$ cat src/rtl/fpdiv_iterative.sv
// rtl/fpdiv_iterative.sv - iterative restoring signed fixed-point divider, c = a / b
// Define FPDIV_ROUND_EN to add a guard iteration and round half away from zero.
module fpdiv_iterative #(
  parameter int n = 32,
  parameter int d = 16
) (
  input  logic           clk,
  input  logic           reset,
  input  logic           recv_val,
  output logic           recv_rdy,
  input  logic [2*n-1:0] recv_msg,
  output logic           send_val,
  input  logic           send_rdy,
  output logic [n-1:0]   send_msg
);
  localparam int W  = n + d;
`ifdef FPDIV_ROUND_EN
  localparam int QW = W + 1;
`else
  localparam int QW = W;
`endif
  localparam int MW = W + 1;
  localparam int CW = $clog2(n + d + 2);
  localparam logic [n-1:0]  MAX_POS = {1'b0, {(n-1){1'b1}}};
  localparam logic [n-1:0]  MIN_NEG = {1'b1, {(n-1){1'b0}}};
  localparam logic [MW-1:0] POS_LIM = MW'(MAX_POS);
  localparam logic [MW-1:0] NEG_LIM = MW'(MIN_NEG);

  typedef enum logic [1:0] {S_IDLE = 2'd0, S_CALC = 2'd1, S_DONE = 2'd2} state_t;

  state_t          state_q, state_d;
  logic [CW-1:0]   cnt_q, cnt_d;
  logic [W-1:0]    div_q, div_d;
  logic [n:0]      rem_q, rem_d;
  logic [QW-1:0]   quot_q, quot_d;
  logic [n-1:0]    bmag_q, bmag_d;
  logic            sign_q, sign_d;
  logic            dbz_q, dbz_d;
  logic            aneg_q, aneg_d;
  logic [n-1:0]    result_q, result_d;

  logic [n-1:0]    op_a, op_b, a_mag, b_mag;
  logic [n+1:0]    rem_sh;
  logic            ge;
  logic [n:0]      rem_nxt;
  logic [QW-1:0]   quot_nxt;
  logic [MW-1:0]   mag;
  logic [n-1:0]    res_comb;
  logic            last_iter;

  assign op_a      = recv_msg[2*n-1:n];
  assign op_b      = recv_msg[n-1:0];
  assign a_mag     = op_a[n-1] ? -op_a : op_a;
  assign b_mag     = op_b[n-1] ? -op_b : op_b;
  assign last_iter = (cnt_q == CW'(QW - 1));

  // One restoring step: bring in the next dividend bit, subtract if it fits.
  assign rem_sh   = {rem_q, div_q[W-1]};
  assign ge       = (rem_sh >= {2'b00, bmag_q});
  assign rem_nxt  = ge ? (rem_sh[n:0] - {1'b0, bmag_q}) : rem_sh[n:0];
  assign quot_nxt = {quot_q[QW-2:0], ge};

`ifdef FPDIV_ROUND_EN
  assign mag = {1'b0, quot_nxt[QW-1:1]} + MW'(quot_nxt[0]);
`else
  assign mag = {1'b0, quot_nxt};
`endif

  always_comb begin
    res_comb = '0;
    if (dbz_q)
      res_comb = aneg_q ? MIN_NEG : MAX_POS;
    else if (!sign_q && (mag > POS_LIM))
      res_comb = MAX_POS;
    else if (sign_q && (mag > NEG_LIM))
      res_comb = MIN_NEG;
    else
      res_comb = sign_q ? -mag[n-1:0] : mag[n-1:0];
  end

  always_ff @(posedge clk) begin
    if (reset) state_q <= S_IDLE;
    else       state_q <= state_d;
  end

  always_comb begin
    state_d = state_q;
    case (state_q)
      S_IDLE:  if (recv_val)  state_d = S_CALC;
      S_CALC:  if (last_iter) state_d = S_DONE;
      S_DONE:  if (send_rdy)  state_d = S_IDLE;
      default:                state_d = S_IDLE;
    endcase
  end

  always_comb begin
    recv_rdy = (state_q == S_IDLE);
    send_val = (state_q == S_DONE);
    send_msg = result_q;
  end

  always_comb begin
    cnt_d    = cnt_q;
    div_d    = div_q;
    rem_d    = rem_q;
    quot_d   = quot_q;
    bmag_d   = bmag_q;
    sign_d   = sign_q;
    dbz_d    = dbz_q;
    aneg_d   = aneg_q;
    result_d = result_q;
    if (state_q == S_IDLE && recv_val) begin
      cnt_d  = '0;
      div_d  = W'(a_mag) << d;
      rem_d  = '0;
      quot_d = '0;
      bmag_d = b_mag;
      sign_d = op_a[n-1] ^ op_b[n-1];
      dbz_d  = (op_b == '0);
      aneg_d = op_a[n-1];
    end else if (state_q == S_CALC) begin
      cnt_d  = cnt_q + CW'(1);
      div_d  = {div_q[W-2:0], 1'b0};
      rem_d  = rem_nxt;
      quot_d = quot_nxt;
      if (last_iter) result_d = res_comb;
    end
  end

  always_ff @(posedge clk) begin
    if (reset) begin
      cnt_q    <= '0;
      div_q    <= '0;
      rem_q    <= '0;
      quot_q   <= '0;
      bmag_q   <= '0;
      sign_q   <= 1'b0;
      dbz_q    <= 1'b0;
      aneg_q   <= 1'b0;
      result_q <= '0;
    end else begin
      cnt_q    <= cnt_d;
      div_q    <= div_d;
      rem_q    <= rem_d;
      quot_q   <= quot_d;
      bmag_q   <= bmag_d;
      sign_q   <= sign_d;
      dbz_q    <= dbz_d;
      aneg_q   <= aneg_d;
      result_q <= result_d;
    end
  end

endmodule
$ cat config.mk
export PLATFORM = ihp-sg13g2
export DESIGN_NAME = fpdiv_iterative
export DESIGN_NICKNAME = d
export VERILOG_FILES = /design/src/rtl/fpdiv_iterative.sv
export SDC_FILE = /design/constraint.sdc
export NUM_CORES = 1
export LEC_CHECK = 0
export ABC_CLOCK_PERIOD_IN_PS = 3700
export BUFFER_PORTS_ARGS = -buffer_cell sg13g2_buf_2
export CORE_MARGIN = 18
export CORE_UTILIZATION = 50
export DETAILED_ROUTE_END_ITERATION = 12
export PLACE_DENSITY = 0.8
export SYNTH_ARGS = -nofsm -noshare
export SYNTH_HDL_FRONTEND = slang
export SYNTH_SLANG_ARGS = --single-unit
$ cat constraint.sdc
create_clock -name clk -period 3.7 [get_ports clk]
set_clock_uncertainty 0.1 [all_clocks]
set_input_delay 0.74 -clock clk [delete_from_list [all_inputs] [get_ports clk]]
set_output_delay 0.74 -clock clk [all_outputs]
set_load 0.02 [all_outputs]
After elaboration in Yosys (flattened, before gate mapping) --
Index checks and enable logic that the tools add are counted.
Word-level totals: register bits 187, bits of input ports 68, output and inout port bits 34, word-level logic and storage cells 50
Cells by class: add/sub/neg operators 5, order comparisons 3, eq/ne operators 6, muxes and demuxes 14, bitwise logic cells 2, reductions and logical operators 10
Operators with widths (number):
- 2-to-1 mux 32 bit | 7
- 2-to-1 mux 48 bit | 2
- negator 32 bit | 3
- greater-than comparator 48 x 31 -> 1 bit, second input constant | 1
- greater-than comparator 48 x 32 -> 1 bit, second input constant | 1
- greater-or-equal comparator 34 x 32 -> 1 bit | 1
- 2-to-1 mux 33 bit | 1
- subtractor 33 x 32 -> 33 bit | 1
- zero test 32 bit | 1
- adder 6 x 1 -> 6 bit, second input constant | 1
- equality test 6 bit, second input constant | 1
- 2-to-1 mux 2 bit | 3
- case mux 2 bit (3 select lines) | 1
- AND reduction 3 bit | 2
- != test 2 bit, second input constant | 2
- logical AND 1 bit | 3
- equality test 2 x 1 -> 1 bit, second input constant | 1
- equality test 2 bit, second input constant | 1
- zero test 2 bit | 1
- != test 2 x 1 -> 1 bit, second input constant | 1
- nonzero test 2 bit | 1
- OR reduction 2 bit | 1
- zero test 1 bit | 1
- NOT 1 bit | 1
- bitwise XOR 1 bit | 1

Logic depth before layout (Yosys ltp) --
Gate-level depths: netlist of the first run.
depth after elaboration 6, mapped depth 18, mapped depth without buffers 13

Least setup slack after synthesis of the first run --
No wires, ideal clock.
path type input to register, from input port recv_msg[33], to register div_q[46], library setup time 0.120 ns, arrival 2.711 ns, data required time 3.480 ns, slack 0.769 ns, stages on the path 15, buffers on the path 2, path through or4_1 -> buf_4 -> nor4_2 -> nand4_1 -> nor4_2 -> nand4_1 -> or2_1 -> buf_4 -> nor4_2 -> nand3b_1 -> or2_2 -> o21ai_1 -> xnor2_1 -> a21oi_2 -> nor2_2
Between the ends: word-level cells in the longest chain between the ends 3
RTL lines:
- start, declared | RTL line 11 | input logic [2*n-1:0] recv_msg,
- negator 32 bit | RTL line 53 | assign a_mag = op_a[n-1] ? -op_a : op_a;
- 2-to-1 mux 32 bit | RTL line 53
- 2-to-1 mux 48 bit | RTL line 112 | if (state_q == S_IDLE && recv_val) begin
- end signal, assigned | RTL line 143 | div_q <= div_d;
- end, declared | RTL line 33 | logic [W-1:0] div_q, div_d;
Every way passes these cells. A chain may end at the register's enable or synchronous reset.

Worst setup path after layout of the first run --
from register div_q[47], to register result_q[18], in the netlist send_msg[18]
Between the ends: word-level cells in the longest chain between the ends 6, elaborated cells on any way between the ends 10, classes of those cells 1 x add/sub; 3 x order compare; 4 x mux; 2 x reduce/logical
RTL lines:
- greater-or-equal comparator 34 x 32 -> 1 bit (*) | RTL line 59 | assign ge = (rem_sh >= {2'b00, bmag_q});
- negator 32 bit or greater-than comparator 48 x 32 -> 1 bit (tied branches) | RTL line 78, 75
- 2-to-1 mux 32 bit or logical AND 1 bit (tied branches) | RTL line 78, 75
- 2-to-1 mux 32 bit | RTL line 75 | else if (sign_q && (mag > NEG_LIM))
- 2-to-1 mux 32 bit (*) | RTL line 73 | else if (!sign_q && (mag > POS_LIM))
- 2-to-1 mux 32 bit (*) | RTL line 71 | if (dbz_q)
- end signal, assigned | RTL line 150 | result_q <= result_d;
- end, declared | RTL line 40 | logic [n-1:0] result_q, result_d;
Mark *: on every way between the ends. The rest lies on a longest branch, timed or not.

==> summary.txt, run 1 <==
Outcome: finished, violations left
Failing checks: max-fanout violations
CTS root buf: buf_8
Post-CTS Setup Bufs: 0
Crit path time final: 3.22 ns
Final Max Tran Viols: 0
Largest net degree at the start of global routing: 17
Critical path class: flip-flop to flip-flop
Share of cells above drive strength 1: 9.59%
Number of H-tree levels: 5
DRC Markers: 0
Maxcap violations: 0
Area grow syn2layout: 15.7%
CTS tree: built
PwrDens: 219 mW/mm2
Mapped Cells: 1634
Syn Area/Cell: 13.8 um2
Tap Cells: 0
Peak supply drop: 0.00439 V
Netlist cell types: 35
Starting density of the core: 51.2%
Final Hold Fails: 0
Critical Path AT: 3.35 ns
Clock Latency Late Sink: 0.38 ns
DRT Pass-1 Iters: 5
Fin worst setup slack: 0.479 ns
Max-slew headroom: 83.1%
Fill count: 2394
Vias in the first global route: 11500
Die Y: 249 um
FMAX: 0.310 GHz
Max-fanout violation count: 1
Mapped cell area: 0.0226 mm2
Via density: 5.90
Total gr overflow: 0
TritonCTS Sinks: 187
Top_reg_cell synth: dfrbpq_1
Static leakage: 1240 nW
Hold buffer count at cts: 0
# nets final: 2014
Clock Path Buffers: 3
Final Setup Violations: 0
Gpl congestion: 0.517
CP Launch Type: flip-flop
Port Buf Inserts: 101
Synth top area share: 40.6%
Inserted Diodes: 0
Post-synth top area cell: dfrbpq_1
Top post-synthesis cells by count: nand2_1 (243), nor2_1 (237), dfrbpq_1 (187), a21oi_1 (166), buf_1 (131)
Sequential area share after synthesis: 40.6%
Detail Route Metal4 WL: 1790 um
Gr usage total: 9.48%
Clock transition at the registers of the reported paths: 0.03 ns
Yosys warns: 1
Initial antenna violation count: 0
Setup_tns: 0 ns
RSZ-0062 raised after global routing: no
Setup WS pre-CTS: 0.466 ns
# rows: 55
WL Metal2: 23500 um
Global-route wire length before repair: 71900 um
Worst Tran Pin Value: 0.424 ns
# IOs: 102
Synth area leaders: dfrbpq_1 (41%), nand2_1 (7.8%), nor2_1 (7.6%)
Metal3 wire length: 18900 um
Die area: 0.0618 mm2
Die W: 249 um
Crit path required time: 3.83 ns
HPWL Detailed: 34500 um
Core box area: 0.0441 mm2
Initial DRC Count: 644
Most common cell in the netlist: nand2_1
Routed vias: 11500
Crit-path max FO: 8
Hold crit path type: flip-flop to flip-flop
Fin crit share: 87.1%
#FFs+latches synth: 187
Detailed Route WL: 44200 um
ANT nets after route: 0
Drt wl/cell: 22.7 um
Total power: 5.73 mW
CTS resizes: 0
CTS Buf Count: 49
Setup crit end kind: flip-flop
kinds of logic after synthesis:
group / count (synthesis) / share of synthesized area, %
xor+xnor: 137 / 8.81
other cells: 1 / 0.0321
simple gates: 803 / 30.8
mux: 11 / 0.884
compound gates: 302 / 12.8
flops: 187 / 40.6
buf+inv: 193 / 6.07
worst max-delay path: stages (launching register included):
cell and delay (ns):
dfrbpq_1 0.21, nand3b_1 0.14, and3_1 0.11, a221oi_1 0.14
buf_1 0.16, a21o_2 0.16, a221oi_1 0.11, o21ai_1 0.26
a21oi_2 0.15, o21ai_1 0.22, nand3_1 0.35, o21ai_1 0.24
o21ai_1 0.27, buf_1 0.25, nor4_2 0.20
cells in the final DEF (no fill, tap or decap), types with 2 or more instances in the layout:
master | Yosys | layout
a21o_1 | 9 | 9
a21oi_1 | 166 | 166
a21oi_2 | 2 | 2
a221oi_1 | 17 | 17
a22oi_1 | 5 | 5
and2_1 | 14 | 14
and3_1 | 10 | 10
buf_1 | 131 | 113
buf_16 | 0 | 16
buf_2 | 5 | 105
buf_8 | 0 | 33
dfrbpq_1 | 187 | 187
inv_1 | 50 | 55
mux2_1 | 11 | 11
nand2_1 | 243 | 243
nand2b_1 | 43 | 43
nand3_1 | 27 | 27
nand3b_1 | 6 | 6
nand4_1 | 16 | 16
nor2_1 | 237 | 237
nor2b_1 | 37 | 37
nor3_1 | 78 | 78
nor4_1 | 24 | 24
nor4_2 | 22 | 22
o21ai_1 | 102 | 102
or2_1 | 12 | 12
or2_2 | 5 | 5
or3_1 | 12 | 12
or3_2 | 2 | 2
or4_1 | 13 | 13
tiehi | 1 | 187
xnor2_1 | 109 | 109
xor2_1 | 28 | 28
power by group:
group | internal, mW | switching [mW]
sequential | 2.84 | 0.0561
clock | 1.29 | 0.640
combinational | 0.367 | 0.539
per-layer routing:
metal / GRT usage (%) / share of wire [%]
Metal5: 0 / 0.0045
Metal4: 0.190 / 4.1
Metal3: 14.7 / 43
Metal2: 24.0 / 53
flip-flops by register name, summed over array words and instances (netlist names), 2 cells and up:
register  count
state_q       2
bmag_q       32
send_msg     32
rem_q        33
div_q        32
quot_q       47
cnt_q         6
path summary, 6_finish.rpt:
check / start / end / slack [ns] / cells past startpoint
worst max register to register: div_q[47] / send_msg[18] / 0.48 / 14
worst max-delay path: div_q[47] / send_msg[18] / 0.48 / 14
worst min register to register: quot_q[46] / quot_q[46] / 0.20 / 2
worst min-delay path: quot_q[46] / quot_q[46] / 0.20 / 2
final cells by class:
type | count | area (um2) | share of cell area (%)
multi-input cells | 1253 | 12000 | 46.1
flip-flops and latches | 187 | 9160 | 35.0
repair buffers | 218 | 1770 | 6.78
clock buffers | 49 | 1500 | 5.75
tie cells | 187 | 1360 | 5.19
inverters | 50 | 272 | 1.04
clock inverters | 5 | 27.2 | 0.104
through the flow:
| step | area [um2] | hold WS (ns) | utilization [%] | instances |
|---|---|---|---|---|
| after floorplan | 23900 | 0.178 | - | 1820 |
| after global placement | 24600 | 0.185 | 55.8 | 1895 |
| after detailed placement | 24600 | 0.189 | 55.8 | 1895 |
| after CTS | 26100 | 0.196 | 59.3 | 1949 |
| after global routing | 26100 | 0.224 | 59.3 | 1949 |
| final | 26100 | 0.202 | 59.3 | 1949 |
No activity file was read; power rests on OpenSTA's default activity.
==> inputs of run 2 (changes only) <==
- CORE_ASPECT_RATIO: unset -> 1.2
==> run 2 against run 1 <==
Effect of this change:
- largest power group unchanged
- sequential power is essentially flat
- largest cell class unchanged
- power grew 0.10%
- highest routed layer unchanged
- via count shrank 0.10%
- hold slack gained 0.0049 ns
- die area grew 0.10%
- clock power is essentially flat
- critical endpoint is now send_msg[10]
- flip-flop and latch count is the same
- critical path depth grew 1
- the flow still finishes with violations (max-fanout violations)
- global-route usage shrank 0.27 points
- first-iteration DRC count shrank 11%
==> summary.txt, run 2 (synthesis gave the netlist of run 1 again) <==
Commonest non-fill, non-tap cells in the layout: nand2_1 (243), nor2_1 (237), dfrbpq_1 (187), tiehi (187), a21oi_1 (166) (unchanged)
Outcome: finished, violations left (unchanged)
Crit-path max FO: 8 (unchanged)
Cell count after placement: 1895 (unchanged)
Regs by FF count: quot_q: 47 flops, rem_q: 33 flops (unchanged)
Most common cell after layout, fill and taps aside: nand2_1 (unchanged)
HP Start: div_q[36] (was quot_q[46])
# nets final: 2014 (unchanged)
Number of flip-flops in the largest register: 47 (unchanged)
TritonCTS Sinks: 187 (unchanged)
Hold buffer count at cts: 0 (unchanged)
Share of cells above drive strength 1: 9.49% (was 9.59%)
# rows: 61 (was 55)
WL Metal2: 22900 um (was 23500 um)
CP Launch Type: flip-flop (unchanged)
Maxcap violations: 0 (unchanged)
Initial antenna violation count: 0 (unchanged)
Port Buf Inserts: 101 (unchanged)
Global-route wire length before repair: 69700 um (was 71900 um)
Biggest register: quot_q (unchanged)
Via density: 5.90 (about the same)
Gr usage total: 9.22% (was 9.48%)
Final Max Tran Viols: 0 (unchanged)
Routed vias: 11500 (about the same)
Setup crit end kind: flip-flop (unchanged)
Vias in the first global route: 11200 (was 11500)
Initial DRC Count: 576 (was 644)
Starting density of the core: 50.6% (was 51.2%)
Core box area: 0.0446 mm2 (was 0.0441 mm2)
Gpl congestion: 0.512 (was 0.517)
Detail Route Metal4 WL: 2150 um (was 1790 um)
Fin worst setup slack: 0.499 ns (was 0.479 ns)
HPWL Detailed: 33400 um (was 34500 um)
Drt wl/cell: 22.1 um (was 22.7 um)
Die W: 230 um (was 249 um)
Post-CTS Setup Bufs: 0 (unchanged)
Peak supply drop: 0.00543 V (was 0.00439 V)
Number of H-tree levels: 5 (unchanged)
Final Hold Fails: 0 (unchanged)
Largest net degree at the start of global routing: 17 (unchanged)
Top Layer Used: Metal5 (unchanged)
Critical Path AT: 3.33 ns (was 3.35 ns)
Area grow syn2layout: 15.8% (was 15.7%)
Clock Latency Late Sink: 0.38 ns (about the same)
Total gr overflow: 0 (unchanged)
Detailed Route WL: 43000 um (was 44200 um)
Die Y: 269 um (was 249 um)
Reg-to-reg setup timing slack: 0.50 ns (was 0.48 ns)
CTS root buf: buf_8 (unchanged)
Critical path class: flip-flop to flip-flop (unchanged)
Crit path required time: 3.83 ns (about the same)
CTS resizes: 0 (unchanged)
Static leakage: 1270 nW (was 1240 nW)
Crit path time final: 3.20 ns (was 3.22 ns)
Die area: 0.0618 mm2 (about the same)
PwrDens: 220 mW/mm2 (was 219 mW/mm2)
Max-slew headroom: 79.9% (was 83.1%)
Fin crit share: 86.5% (was 87.1%)
Hold crit path type: flip-flop to flip-flop (unchanged)
DRT Pass-1 Iters: 5 (unchanged)
Non-filler cells in the finished layout: 1949 (unchanged)
Fill count: 2446 (was 2394)
Worst Tran Pin Value: 0.503 ns (was 0.424 ns)
Max-fanout violation count: 1 (unchanged)
Tap Cells: 0 (unchanged)
DRC Markers: 0 (unchanged)
Clock Path Buffers: 3 (unchanged)
Clock transition at the registers of the reported paths: 0.03 ns (about the same)
CTS Buf Count: 49 (unchanged)
Final Setup Violations: 0 (unchanged)
Setup_tns: 0 ns (unchanged)
ANT nets after route: 0 (unchanged)
RSZ-0062 raised after global routing: no (unchanged)
CTS tree: built (unchanged)
Setup WS pre-CTS: 0.394 ns (was 0.466 ns)
Crit. Startpoint: div_q[47] (unchanged)
Inserted Diodes: 0 (unchanged)
FMAX: 0.312 GHz (was 0.310 GHz)
Worst r2r src: div_q[47] (unchanged)
Metal3 wire length: 17900 um (was 18900 um)
Failing checks: max-fanout violations (unchanged)
# IOs: 102 (unchanged)
## run 2: cell count changes in the layout (fill, tap and decap cells not counted)
cell,before,now
buf_4,0,2
buf_2,105,101
buf_1,113,115
## run 2: final timing paths
check | depth (start not counted) | to
worst max-delay path | 15 | send_msg[10]
worst min-delay path | 2 | div_q[36]
worst max register to register | 15 | send_msg[10]
worst min register to register | 2 | div_q[36]
## run 2: metal layers
metal,up-vias,global-route usage [%]
Metal5,-,0
Metal3,389,13.6
Metal2,5089,24.0
Metal4,2,0.200
Metal1,6011,-
## run 2: worst max-delay path, cell delays in order (launching register included)
cell      delay, ns
dfrbpq_1       0.23
nand3b_1       0.15
and3_1         0.12
a221oi_1       0.34
a21o_2         0.22
a221oi_1       0.10
o21ai_1        0.26
a21oi_2        0.15
o21ai_1        0.17
buf_1          0.21
and2_1         0.16
buf_1          0.19
nand3_1        0.23
o21ai_1        0.17
a21oi_1        0.14
nor4_2         0.12
## run 2: layout make-up
class	count	area (um2)	area share, %
Timing Repair Buffer	218	1780	6.81
Inverter	50	272	1.04
Tie cell	187	1360	5.19
Clock buffer	49	1500	5.75
Sequential cell	187	9160	35.0
Clock inverter	5	27.2	0.104
Multi-Input combinational cell	1253	12000	46.1
## run 2: stage by stage
stage | power, mW | hold WS (ns) | cell area, um2 | util (%)
2_1_floorplan | 3.60 | 0.178 | 23900 | -
3_3_place_gp | 3.79 | 0.188 | 24600 | 55.2
3_5_place_dp | 3.82 | 0.195 | 24600 | 55.2
4_1_cts | 5.75 | 0.195 | 26100 | 58.6
5_1_grt | 5.96 | 0.223 | 26100 | 58.6
6_report | 5.74 | 0.206 | 26100 | 58.6
## run 2: power breakdown
part           total, mW  internal [mW]  switching, mW
Combinational      0.909          0.370          0.539
Clock               1.93           1.29          0.641
Sequential          2.90           2.84         0.0578
